==> src/rtl/batcharger_ctrl_fsm.sv <==
// Battery charger control FSM: trickle -> constant current -> constant voltage -> done,
// with debounced transitions, CV timeout, temperature fault and recharge; outputs are registered.
module batcharger_ctrl_fsm #(
  parameter int ADC_W    = 10,
  parameter int DEB      = 3,
  parameter int TMR_W    = 16,
  parameter int TMAX_CV  = 50000,
  parameter int VCUTOFF  = 600,
  parameter int VFLOAT   = 840,
  parameter int VRECH    = 800,
  parameter int TEMP_LO  = 100,
  parameter int TEMP_HI  = 900,
  parameter int ICC_STEP = 8
) (
  input  logic             clk,
  input  logic             rst,
  input  logic             en,
  input  logic [3:0]       sel,
  input  logic             sample_valid,
  input  logic [ADC_W-1:0] vbat_code,
  input  logic [ADC_W-1:0] ibat_code,
  input  logic [ADC_W-1:0] vtemp_code,
  output logic [2:0]       state_o,
  output logic             tc,
  output logic             cc,
  output logic             cv,
  output logic             done,
  output logic             fault,
  output logic [ADC_W-1:0] iset_code,
  output logic [ADC_W-1:0] vset_code
);

  typedef enum logic [2:0] {
    S_IDLE  = 3'd0,
    S_TC    = 3'd1,
    S_CC    = 3'd2,
    S_CV    = 3'd3,
    S_DONE  = 3'd4,
    S_FAULT = 3'd5
  } state_t;

  localparam int IW = ADC_W + 5;
  localparam logic [IW-1:0] IMAX = {{5{1'b0}}, {ADC_W{1'b1}}};

  state_t           state, state_nx;
  logic [3:0]       deb_cnt, deb_nx;
  logic [TMR_W-1:0] cv_tmr, tmr_nx;

  logic [IW-1:0]    icc_w, itc_w, iend_w;
  logic [ADC_W-1:0] icc, itc, iend;
  logic [ADC_W-1:0] iset_nx, vset_nx;
  logic             temp_bad, exit_cond, hot;
  state_t           exit_tgt;

  // Setpoints derived from capacity, computed wide then clamped to the code range
  always_comb begin
    icc_w  = (IW'(sel) + IW'(1)) * IW'(ICC_STEP);
    itc_w  = icc_w >> 3;
    iend_w = icc_w >> 4;
    icc    = (icc_w  > IMAX) ? IMAX[ADC_W-1:0] : icc_w[ADC_W-1:0];
    itc    = (itc_w  > IMAX) ? IMAX[ADC_W-1:0] : itc_w[ADC_W-1:0];
    iend   = (iend_w > IMAX) ? IMAX[ADC_W-1:0] : iend_w[ADC_W-1:0];
  end

  always_comb begin
    temp_bad  = (vtemp_code < ADC_W'(TEMP_LO)) || (vtemp_code > ADC_W'(TEMP_HI));
    hot       = (state == S_TC) || (state == S_CC) || (state == S_CV);
    exit_cond = 1'b0;
    exit_tgt  = state;
    case (state)
      S_TC:    begin exit_cond = (vbat_code >= ADC_W'(VCUTOFF)); exit_tgt = S_CC;   end
      S_CC:    begin exit_cond = (vbat_code >= ADC_W'(VFLOAT));  exit_tgt = S_CV;   end
      S_CV:    begin exit_cond = (ibat_code <= iend);            exit_tgt = S_DONE; end
      S_DONE:  begin exit_cond = (vbat_code <  ADC_W'(VRECH));   exit_tgt = S_CC;   end
      S_FAULT: begin exit_cond = !temp_bad;                      exit_tgt = S_IDLE; end
      default: begin exit_cond = 1'b0;                           exit_tgt = state;  end
    endcase
  end

  always_comb begin
    state_nx = state;
    deb_nx   = deb_cnt;
    if (!en) begin
      state_nx = S_IDLE;
    end else if (state == S_IDLE) begin
      state_nx = S_TC;
    end else if (hot && sample_valid && temp_bad) begin
      state_nx = S_FAULT;
    end else if ((state == S_CV) && (cv_tmr == TMR_W'(TMAX_CV - 1))) begin
      state_nx = S_DONE;
    end else if (sample_valid) begin
      if (exit_cond) begin
        if (deb_cnt == 4'(DEB - 1)) state_nx = exit_tgt;
        else                        deb_nx   = deb_cnt + 4'd1;
      end else begin
        deb_nx = 4'd0;
      end
    end
    if (state_nx != state) deb_nx = 4'd0;

    // Timer counts only while staying in CV, so entering CV always starts it at zero
    tmr_nx = '0;
    if ((state == S_CV) && (state_nx == S_CV))
      tmr_nx = (cv_tmr == {TMR_W{1'b1}}) ? cv_tmr : cv_tmr + 1'b1;

    iset_nx = '0;
    vset_nx = '0;
    case (state_nx)
      S_TC:       iset_nx = itc;
      S_CC, S_CV: begin iset_nx = icc; vset_nx = ADC_W'(VFLOAT); end
      default:    ;
    endcase
  end

  always_ff @(posedge clk) begin
    if (rst) begin
      state     <= S_IDLE;
      deb_cnt   <= 4'd0;
      cv_tmr    <= '0;
      state_o   <= 3'd0;
      tc        <= 1'b0;
      cc        <= 1'b0;
      cv        <= 1'b0;
      done      <= 1'b0;
      fault     <= 1'b0;
      iset_code <= '0;
      vset_code <= '0;
    end else begin
      state     <= state_nx;
      deb_cnt   <= deb_nx;
      cv_tmr    <= tmr_nx;
      state_o   <= state_nx;
      tc        <= (state_nx == S_TC);
      cc        <= (state_nx == S_CC);
      cv        <= (state_nx == S_CV);
      done      <= (state_nx == S_DONE);
      fault     <= (state_nx == S_FAULT);
      iset_code <= iset_nx;
      vset_code <= vset_nx;
    end
  end

endmodule

==> config.mk <==
export PLATFORM = asap7
export DESIGN_NAME = batcharger_ctrl_fsm
export DESIGN_NICKNAME = d
export VERILOG_FILES = /design/src/rtl/batcharger_ctrl_fsm.sv
export SDC_FILE = /design/constraint.sdc
export NUM_CORES = 1
export LEC_CHECK = 0
export ABC_AREA = 1
export BUFFER_PORTS_ARGS = -buffer_cell BUFx3_ASAP7_75t_R
export CORE_MARGIN = 2.5
export CORE_UTILIZATION = 61
export CORNER = WC
export CTS_CLUSTER_DIAMETER = 25
export DETAILED_ROUTE_END_ITERATION = 8
export GPL_ROUTABILITY_DRIVEN = 0
export HOLD_SLACK_MARGIN = 2.0
export PLACE_DENSITY_LB_ADDON = 0.08
export SYNTH_ARGS = -nofsm -noshare
export SYNTH_HDL_FRONTEND = slang
export SYNTH_SLANG_ARGS = --single-unit
==> constraint.sdc <==
# times in ps, capacitances in fF
create_clock -name clk -period 1000 [get_ports clk]
set_input_delay 200 -clock clk [delete_from_list [all_inputs] [get_ports clk]]
set_output_delay 200 -clock clk [all_outputs]
set_load 0.5 [all_outputs]
==> metrics.md, run 1 <==
| Metric | Value |
|---|---|
| Max Fclk | `1360 MHz` |
| Synth top area share | `26.33%` |
| Die W | `13.20 um` |
| Hpwl dp | `612.9 um` |
| Clock Tree Root | `BUFx2` |
| Setup_tns | `0 ps` |
| YS warnings | `1` |
| Min Tclk post-route | `735.3 ps` |
| Slew Viols, Final | `0` |
| CTS clk-pin slew, worst paths | `63 ps` |
| Cell accounting for the most synthesized area | `DFFHQNx1` |
| Hold Crit Class | `reg2reg` |
| All-Layer GR Usage | `5.112%` |
| Total grt overflow | `0` |
| Worst Path Arrival | `812 ps` |
| Share of layout cells above drive strength 1 | `32.67%` |
| Initial Util | `64.17%` |
| Count leader, synth | `INVx1` |
| Hold_buf cts | `0` |
| Post-Syn Area | `40.97 um^2` |
| Register area share after synthesis | `26.33%` |
| Drt pass-1 iters | `3` |
| WS Path Type | `reg2reg` |
| Maxcap violations | `0` |
| Die Ht | `13.20 um` |
| # DRC | `0` |
| Total core area | `63.85 um^2` |
| Max clock buf depth | `2` |
| CTS tree | `done` |
| CTS buffer count | `5` |
| CTS sink cnt | `37` |
| P per Cell Area | `1469 mW/mm^2` |
| Final Hold Viols | `0` |
| Pin count of the biggest net entering global routing | `16` |
| Number of routed nets with antenna violations | `0` |
| WL per Instance | `1.536 um` |
| Mapped Cells | `352` |
| Final setup violating endpoints | `0` |
| CTS H-tree depth | `2` |
| Via count | `2673` |
| Status | `complete, no violations` |
| Mapped Avg Cell Area | `0.1164 um^2` |
| Clock Latency Late Sink | `82 ps` |
| Drt total wl | `705 um` |
| Input/output buffers | `54` |
| Static leakage | `0.6022 uW` |
| # diodes | `0` |
| Iter 0 DRT Violations | `25` |
| Nets | `438` |
| Worst-Margin Slew | `208.6 ps` |
| Post-CTS sizing | `0` |
| Fin crit share | `73.53%` |
| Critical path startpoint category | `flop` |
| CP endpoint kind | `flop` |
| Ys async rst share | `0%` |
| Max FO, Critical Path | `15` |
| Critical Path RT | `1076 ps` |
| Area Overhead vs Synth | `13.70%` |
| Flops & latches, synth | `37` |
| Worst Skew | `9.480 ps` |
| Worst relative slew slack | `34.83%` |
| Netlist cell types | `36` |
| Main synth FF type | `DFFHQNx1` |
| Post-CTS setup buffer count | `0` |
| Row count | `29` |
| Placed cell area | `45.62 um^2` |
| Vias in the first global route | `2699` |
| RSZ-0062 raised after global routing | `false` |
| Top cells by count, synth | `INVx1, NOR2x1, DFFHQNx1` |
| IO Count | `66` |
| Via density | `5.824` |
| First-pass GRT wire length | `1201 um` |
| Synth area leaders | `DFFHQNx1, NOR2x1, INVx1` |
| Peak supply drop | `0.4820 mV` |
| FILL cells | `384` |
| Die area | `174.1 um^2` |
| Finished Cell Area | `46.58 um^2` |
==> worst paths after layout <==
check	endpoint	slack, ps	start	cells past startpoint
hold / removal	cv_tmr[15]	112	cv_tmr[15]	3
setup / recovery	cv_tmr[4]	265	state[0]	15
setup reg to reg	cv_tmr[4]	265	state[0]	15
hold reg to reg	cv_tmr[15]	112	cv_tmr[15]	3
==> per-stage QoR <==
| step | utilization, % | hold slack, ps | setup WS, ps | power, uW | instances |
|---|---|---|---|---|---|
| after floorplan | - | 109.0 | 294.5 | 45.33 | 359 |
| after global placement | 71.45 | 111.5 | 205.6 | 48.91 | 451 |
| after detailed placement | 71.45 | 112.3 | 201.6 | 49.02 | 451 |
| after CTS | 72.96 | 111.9 | 262.3 | 68.70 | 459 |
| after global routing | 72.96 | 115.5 | 228.1 | 70.70 | 459 |
| final | 72.96 | 112.3 | 264.7 | 68.42 | 459 |
==> cells by family after synthesis <==
family,share of synthesized area [%]
flip-flops,26.33
XOR/XNOR,6.263
other,0.1068
AND/OR/NAND/NOR,38.72
AO/OA/AOI/OAI,15.16
buffers and inverters,13.42
==> flip-flops by register name, summed over array words and instances, names as in the netlist <==
register / flops
done: 1
iset_code: 8
fault: 1
state: 3
cv: 1
tc: 1
cc: 1
vset_code: 1
cv_tmr: 16
deb_cnt: 4
==> layer usage <==
layer	track usage, %	vias to the layer above	wire length (um)
M7	0	-	0
M6	0	0	0
M5	2.122	0	46
M4	2.106	38	57
M3	10.14	106	330
M2	10.45	1377	271
M1	-	1152	-
==> worst max-delay path, stage by stage, from the launching register on <==
cell and delay [ps]:
DFFHQNx1 164, NAND2x1 70, NOR2x1 34, OAI21x1 24, OAI21x1 27, NOR2x2 21
NAND2x2 22, INVx2 15, AOI21x1 30, NAND2x1 34, AOI21x1 33, NOR2x1 43
NOR2x2 32, AND2x4 37, NAND2x2 95, NOR2x1 41
==> where the power goes <==
part | switching (uW) | internal, uW | total (uW)
combinational | 6.55 | 5.40 | 12.4
clock | 12.6 | 8.32 | 20.9
sequential | 0.392 | 34.6 | 35.1
total | 19.5 | 48.3 | 68.4
==> layout by cell type (no fill, tap or decap), drive strengths merged, types with 10 or more instances in the layout <==
cell type	count
NOR2	72
INV	70
BUF	60
DFFHQN	37
NAND2	34
AOI21	21
AND3	20
OAI21	17
XOR2	13
AND2	10
==> cell type report <==
class / instances / area [um^2] / area share, %
sequential: 37 / 10.79 / 23.16
timing repair buffer: 54 / 4.724 / 10.14
inverter: 69 / 3.426 / 7.355
tie: 8 / 0.3499 / 0.7512
clock buffer: 6 / 0.5686 / 1.221
multi-input combinational: 225 / 24.64 / 52.90
clock inverter: 2 / 0.3937 / 0.8451
tap: 58 / 1.691 / 3.631
No activity file was read; power rests on OpenSTA's default activity.
==> inputs of run 2 (changes only) <==
Settings changed: ABC_AREA 1 to 0, CORE_UTILIZATION 61 to 54.
Clock period 1000 ps to 740 ps, I/O delays scaled along.
==> run 2 against run 1 <==
  * Cell count down 17%
  * Synthesized area down 17%
  * Wire length down 5.1%
  * Clock power up 28%
  * Sequential share of layout area up 4.1 points
  * Final area down 15%
  * Die area down 4.2%
  * Core utilization down 6.2 points
  * Clock-buffer cell count unchanged
  * Critical path depth down 6
  * Critical path type unchanged
  * Largest cell class unchanged
==> metrics.md, run 2 <==
| Metric | Value |
|---|---|
| Share of layout cells above drive strength 1 | `41.10%` |
| Die area | `166.8 um^2` |
| Post-CTS setup buffer count | `0` |
| Ys async rst share | `0%` |
| YS warnings | `1` |
| Nets | `363` |
| Finished Cell Area | `39.54 um^2` |
| Final Hold Viols | `0` |
| Placed cell area | `38.83 um^2` |
| Drt total wl | `669 um` |
| Row count | `28` |
| Power, Total | `87.19 uW` |
| Max Fclk | `1552 MHz` |
| Main synth FF type | `DFFHQNx1` |
| Count leader, synth | `DFFHQNx1` |
| Synth area leaders | `DFFHQNx1, AND3x1, NAND2x1` |
| Initial Util | `57.19%` |
| Clock Tree Root | `BUFx2` |
| Worst Path Arrival | `703 ps` |
| RSZ-0062 raised after global routing | `false` |
| Critical Path RT | `799 ps` |
| Die W | `12.92 um` |
| Status | `complete, no violations` |
| Top cells by count, synth | `DFFHQNx1, INVx1, AND3x1` |
| CTS sink cnt | `37` |
| Mapped Avg Cell Area | `0.1240 um^2` |
| CP endpoint kind | `flop` |
| Final setup violating endpoints | `0` |
| Static leakage | `0.5360 uW` |
| Most frequent cells in the layout | `BUFx3, DFFHQNx1, INVx1` |
| CTS clk-pin slew, worst paths | `56 ps` |
| All-Layer GR Usage | `4.832%` |
| Hold_buf cts | `0` |
| Iter 0 DRT Violations | `71` |
| WL per Instance | `1.751 um` |
| Number of routed nets with antenna violations | `0` |
| Via density | `6.157` |
| Setup_tns | `0 ps` |
| Fin crit share | `87.06%` |
| First-pass GRT wire length | `1048 um` |
| Top Registers | `cv_tmr (16), iset_code (8), deb_cnt (4)` |
| Input/output buffers | `54` |
| Via count | `2352` |
| Flops & latches, synth | `37` |
| # diodes | `0` |
| Clock Latency Late Sink | `79 ps` |
| P per Cell Area | `2205 mW/mm^2` |
| Maxcap violations | `0` |
| Netlist cell types | `40` |
| Slew Viols, Final | `0` |
| Hold Crit Class | `in2reg` |
| Mapped Cells | `273` |
| CTS buffer count | `5` |
| FILL cells | `338` |
| Worst Skew | `7.364 ps` |
| Vias in the first global route | `2263` |
| Area Overhead vs Synth | `16.80%` |
| Hpwl dp | `567.4 um` |
| IO Count | `66` |
| Min Tclk post-route | `644.3 ps` |
| # DRC | `0` |
| Register area share after synthesis | `31.87%` |
| CTS H-tree depth | `2` |
| Biggest register | `cv_tmr` |
| Total grt overflow | `0` |
| WS Path Type | `reg2reg` |
| Drt pass-1 iters | `2` |
| Synth top area share | `31.87%` |
| Max clock buf depth | `2` |
| Cell accounting for the most synthesized area | `DFFHQNx1` |
| Die Ht | `12.92 um` |
| Peak supply drop | `0.5241 mV` |
| Worst-Margin Slew | `127.3 ps` |
| Total core area | `59.19 um^2` |
| Pin count of the biggest net entering global routing | `17` |
| Post-CTS sizing | `0` |
| Commonest non-fill, non-tap cell in the layout | `BUFx3` |
| Largest register FFs | `16` |
| CTS tree | `done` |
| Worst relative slew slack | `60.22%` |
| Post-Syn Area | `33.86 um^2` |
| Max FO, Critical Path | `16` |
| Critical path startpoint category | `flop` |
==> run 2: cell types whose count changed after synthesis, sizes merged, moves of 11 or more <==
cell and delta:
AND2 +13, AOI21 -18, INV -32, NAND2 -14, NOR2 -63, OAI21 -11
==> run 2: metrics by stage <==
| stage | setup slack (ps) | util (%) | cells | hold slack [ps] |
|---|---|---|---|---|
| final | 95.73 | 66.80 | 382 | 83.71 |
| after global routing | 75.84 | 66.80 | 382 | 76.02 |
| after CTS | 92.79 | 66.80 | 382 | 81.71 |
| after detailed placement | 67.06 | 65.59 | 374 | 103.8 |
| after global placement | 68.33 | 65.59 | 374 | 102.2 |
| after floorplan | 108.8 | - | 280 | 98.90 |
==> run 2: metal layers <==
layer  up-vias  GRT usage [%]  wire length (um)
M5           0          2.318                41
M3         127          9.064               298
M1        1011              -                 -
M4          34          3.880               102
M7           -              0                 0
M2        1180          8.597               225
M6           0              0                 0
==> run 2: worst max-delay path: stages, from the launching register on <==
cell	delay (ps)
DFFHQNx1	122
BUFx2	65
AND3x1	39
AND3x1	28
AO221x1	44
AO221x1	65
NAND3x2	38
AND3x4	50
AND5x2	109
AND3x4	59
==> run 2: report_power, final <==
part | switching [uW] | total, uW | internal, uW | leakage [uW]
Clock | 15.8 | 26.7 | 10.8 | 0.0111
Sequential | 0.312 | 47.2 | 46.8 | 0.0939
Combinational | 5.63 | 13.4 | 7.32 | 0.431
==> run 2: cells by family after synthesis <==
kind of cell	Yosys count	synth area share (%)
buffers and inverters	57	11.11
AOI/OAI and AO/OA	47	15.63
and+or+nand+nor	122	36.99
xor gates and xnor gates	9	4.264
other	1	0.1292
DFF	37	31.87
==> run 2: area by class of cell <==
cell class | count | area, um^2 | share of cell area [%]
clock inverter | 2 | 0.1458 | 0.3687
timing repair buffer | 58 | 5.016 | 12.68
inverter | 37 | 1.779 | 4.499
tap | 56 | 1.633 | 4.130
clock buffer | 6 | 0.5686 | 1.438
tie | 8 | 0.3499 | 0.8850
sequential | 37 | 10.79 | 27.29
multi-input combinational | 178 | 19.26 | 48.71
==> run 2: path summary, 6_finish.rpt <==
check	cells after the start	endpoint	slack, ps	startpoint
hold / removal	2	state[2]	84	rst
setup reg to reg	9	cv_tmr[14]	96	state[2]
setup / recovery	9	cv_tmr[14]	96	state[2]
hold reg to reg	2	cv_tmr[8]	99	cv_tmr[7]
==> inputs of run 3 (changes only) <==
Settings changed: CELL_PAD_IN_SITES_DETAIL_PLACEMENT set to 1, CELL_PAD_IN_SITES_GLOBAL_PLACEMENT set to 2, CORE_UTILIZATION 54 to 34.
==> run 3 against run 2 <==
  * Final area rose by 1.8%
  * First-iteration DRC count shrank 66%
  * Register-to-register slack worse by 18 ps
  * Global-route usage is 0.82 points lower
  * Critical path type unchanged
  * Critical endpoint is now cv_tmr[9]
  * Highest routed layer unchanged
==> metrics.md, run 3 (synthesized netlist as in run 2, its figures left out) <==
| Metric | Value |
|---|---|
| Status | `complete, no violations` |
| Total core area | `96.58 um^2` |
| First-pass GRT wire length | `1172 um` |
| Commonest non-fill, non-tap cell in the layout | `BUFx3` |
| Iter 0 DRT Violations | `24` |
| CTS H-tree depth | `2` |
| Total grt overflow | `0` |
| Via count | `2401` |
| Reg-to-Reg End | `cv_tmr[9]` |
| WS Path Type | `reg2reg` |
| Fin crit share | `89.49%` |
| Pin count of the biggest net entering global routing | `17` |
| Setup_tns | `0 ps` |
| Min Tclk post-route | `662.2 ps` |
| Finished Cell Area | `40.27 um^2` |
| Die W | `14.98 um` |
| Clock Tree Root | `BUFx2` |
| All-Layer GR Usage | `4.011%` |
| CTS sink cnt | `37` |
| Final Hold Viols | `0` |
| Vias in the first global route | `2484` |
| Top Registers | `cv_tmr (16), iset_code (8), deb_cnt (4)` |
| P per Cell Area | `2358 mW/mm^2` |
| Post-CTS sizing | `0` |
| Nets | `363` |
| CTS tree | `done` |
| R2R Setup Slk | `78 ps` |
| Input/output buffers | `54` |
| CP Cell Sequence | `INVx8, OR3x1, OR4x1, AOI21x1, AO221x1, AO21x2, AND3x4, AND5x2, AND3x4` |
| CP endpoint kind | `flop` |
| Hold Crit Class | `in2reg` |
| Worst Skew | `9.414 ps` |
| Initial Util | `35.05%` |
| Max Fclk | `1510 MHz` |
| CTS clk-pin slew, worst paths | `62 ps` |
| Critical Path RT | `801 ps` |
| Row count | `36` |
| Static leakage | `0.5429 uW` |
| Via density | `6.033` |
| Worst Path Arrival | `723 ps` |
| Die Ht | `14.98 um` |
| CP most frequent cell | `AND3x4` |
| Area Overhead vs Synth | `18.95%` |
| Number of routed nets with antenna violations | `0` |
| Max FO, Critical Path | `16` |
| Critical path startpoint category | `flop` |
| Max clock buf depth | `2` |
| Peak supply drop | `1.915 mV` |
| Final setup violating endpoints | `0` |
| Crit-path slowest cell | `DFFHQNx1` |
| IO Count | `66` |
| CTS buffer count | `5` |
| # DRC | `0` |
| CP peak stage delay | `142 ps` |
| Clock Latency Late Sink | `84 ps` |
| Most frequent cells in the layout | `BUFx3, DFFHQNx1, INVx1` |
| Hold EP | `state[2]` |
| Maxcap violations | `0` |
| RSZ-0062 raised after global routing | `false` |
| Largest register FFs | `16` |
| WL per Instance | `1.862 um` |
| Drt pass-1 iters | `4` |
| Slew Viols, Final | `0` |
| # diodes | `0` |
| Drt total wl | `741 um` |
| Biggest register | `cv_tmr` |
| Hold path cells | `2` |
| Placed cell area | `39.29 um^2` |
| Post-CTS setup buffer count | `0` |
| Worst R2R Path Depth | `9` |
| Hpwl dp | `626.1 um` |
| Share of layout cells above drive strength 1 | `41.10%` |
| Worst hold start | `rst` |
| FF-to-FF Start | `state[2]` |
| Hold_buf cts | `0` |
| Die area | `224.3 um^2` |
| Worst relative slew slack | `57.21%` |
| Worst-Margin Slew | `136.9 ps` |
## run 3: cell types whose count changed in the layout (fill, tap and decap cells not counted)
| cell | before | now |
|---|---|---|
| BUFx10 | 1 | 0 |
| BUFx24 | 0 | 1 |
| INVx3 | 4 | 3 |
| INVx5 | 0 | 1 |
## run 3: power by group
group / switching (uW) / internal, uW / total, uW / leakage, uW
clock network: 17.2 / 17.2 / 34.5 / 0.0174
registers: 0.389 / 46.8 / 47.3 / 0.0939
logic: 5.51 / 7.27 / 13.2 / 0.432
## run 3: layer usage
metal | share of wire (%) | wire length [um] | global-route usage, %
M2 | 33 | 246 | 6.747
M3 | 47 | 345 | 7.721
M4 | 11 | 84 | 2.739
M5 | 8.6 | 64 | 2.594
M6 | 0 | 0 | 0
M7 | 0 | 0 | 0
## run 3: through the flow
stage | hold WS [ps] | setup slack (ps) | power (uW) | instances | utilization [%]
final | 79.29 | 77.78 | 94.94 | 398 | 41.70
after global routing | 74.07 | 51.43 | 97.98 | 398 | 41.70
after CTS | 75.71 | 72.30 | 96.06 | 398 | 41.70
after detailed placement | 104.4 | 62.25 | 62.63 | 390 | 40.69
after global placement | 104.0 | 62.06 | 62.59 | 390 | 40.69
after floorplan | 98.90 | 108.8 | 57.63 | 280 | -
## run 3: worst max path at each step
stage | cells past startpoint | to | start
finish | 9 | cv_tmr[9] | state[2]
CTS | 9 | cv_tmr[10] | state[2]
global route | 9 | cv_tmr[6] | state[2]
floorplan | 9 | cv_tmr[9] | vtemp_code[6]
detailed placement | 10 | cv_tmr[10] | sel[1]
global placement | 10 | cv_tmr[14] | sel[1]
## run 3: area by class of cell
class	instances	area, um^2
clock buffers	6	0.8019
tie cells	8	0.3499
inverters	37	1.779
repair buffers	58	5.016
fillers	649	56.31
flip-flops and latches	37	10.79
clock inverters	2	0.1750
multi-input cells	178	19.26
well taps	72	2.100
## run 3: worst max-delay path, delay by kind of cell (launching register included)
| kind | cells | cell delay, ps |
|---|---|---|
| compound gates | 3 | 127 |
| buf+inv | 1 | 28 |
| flops | 1 | 142 |
| simple gates | 5 | 336 |
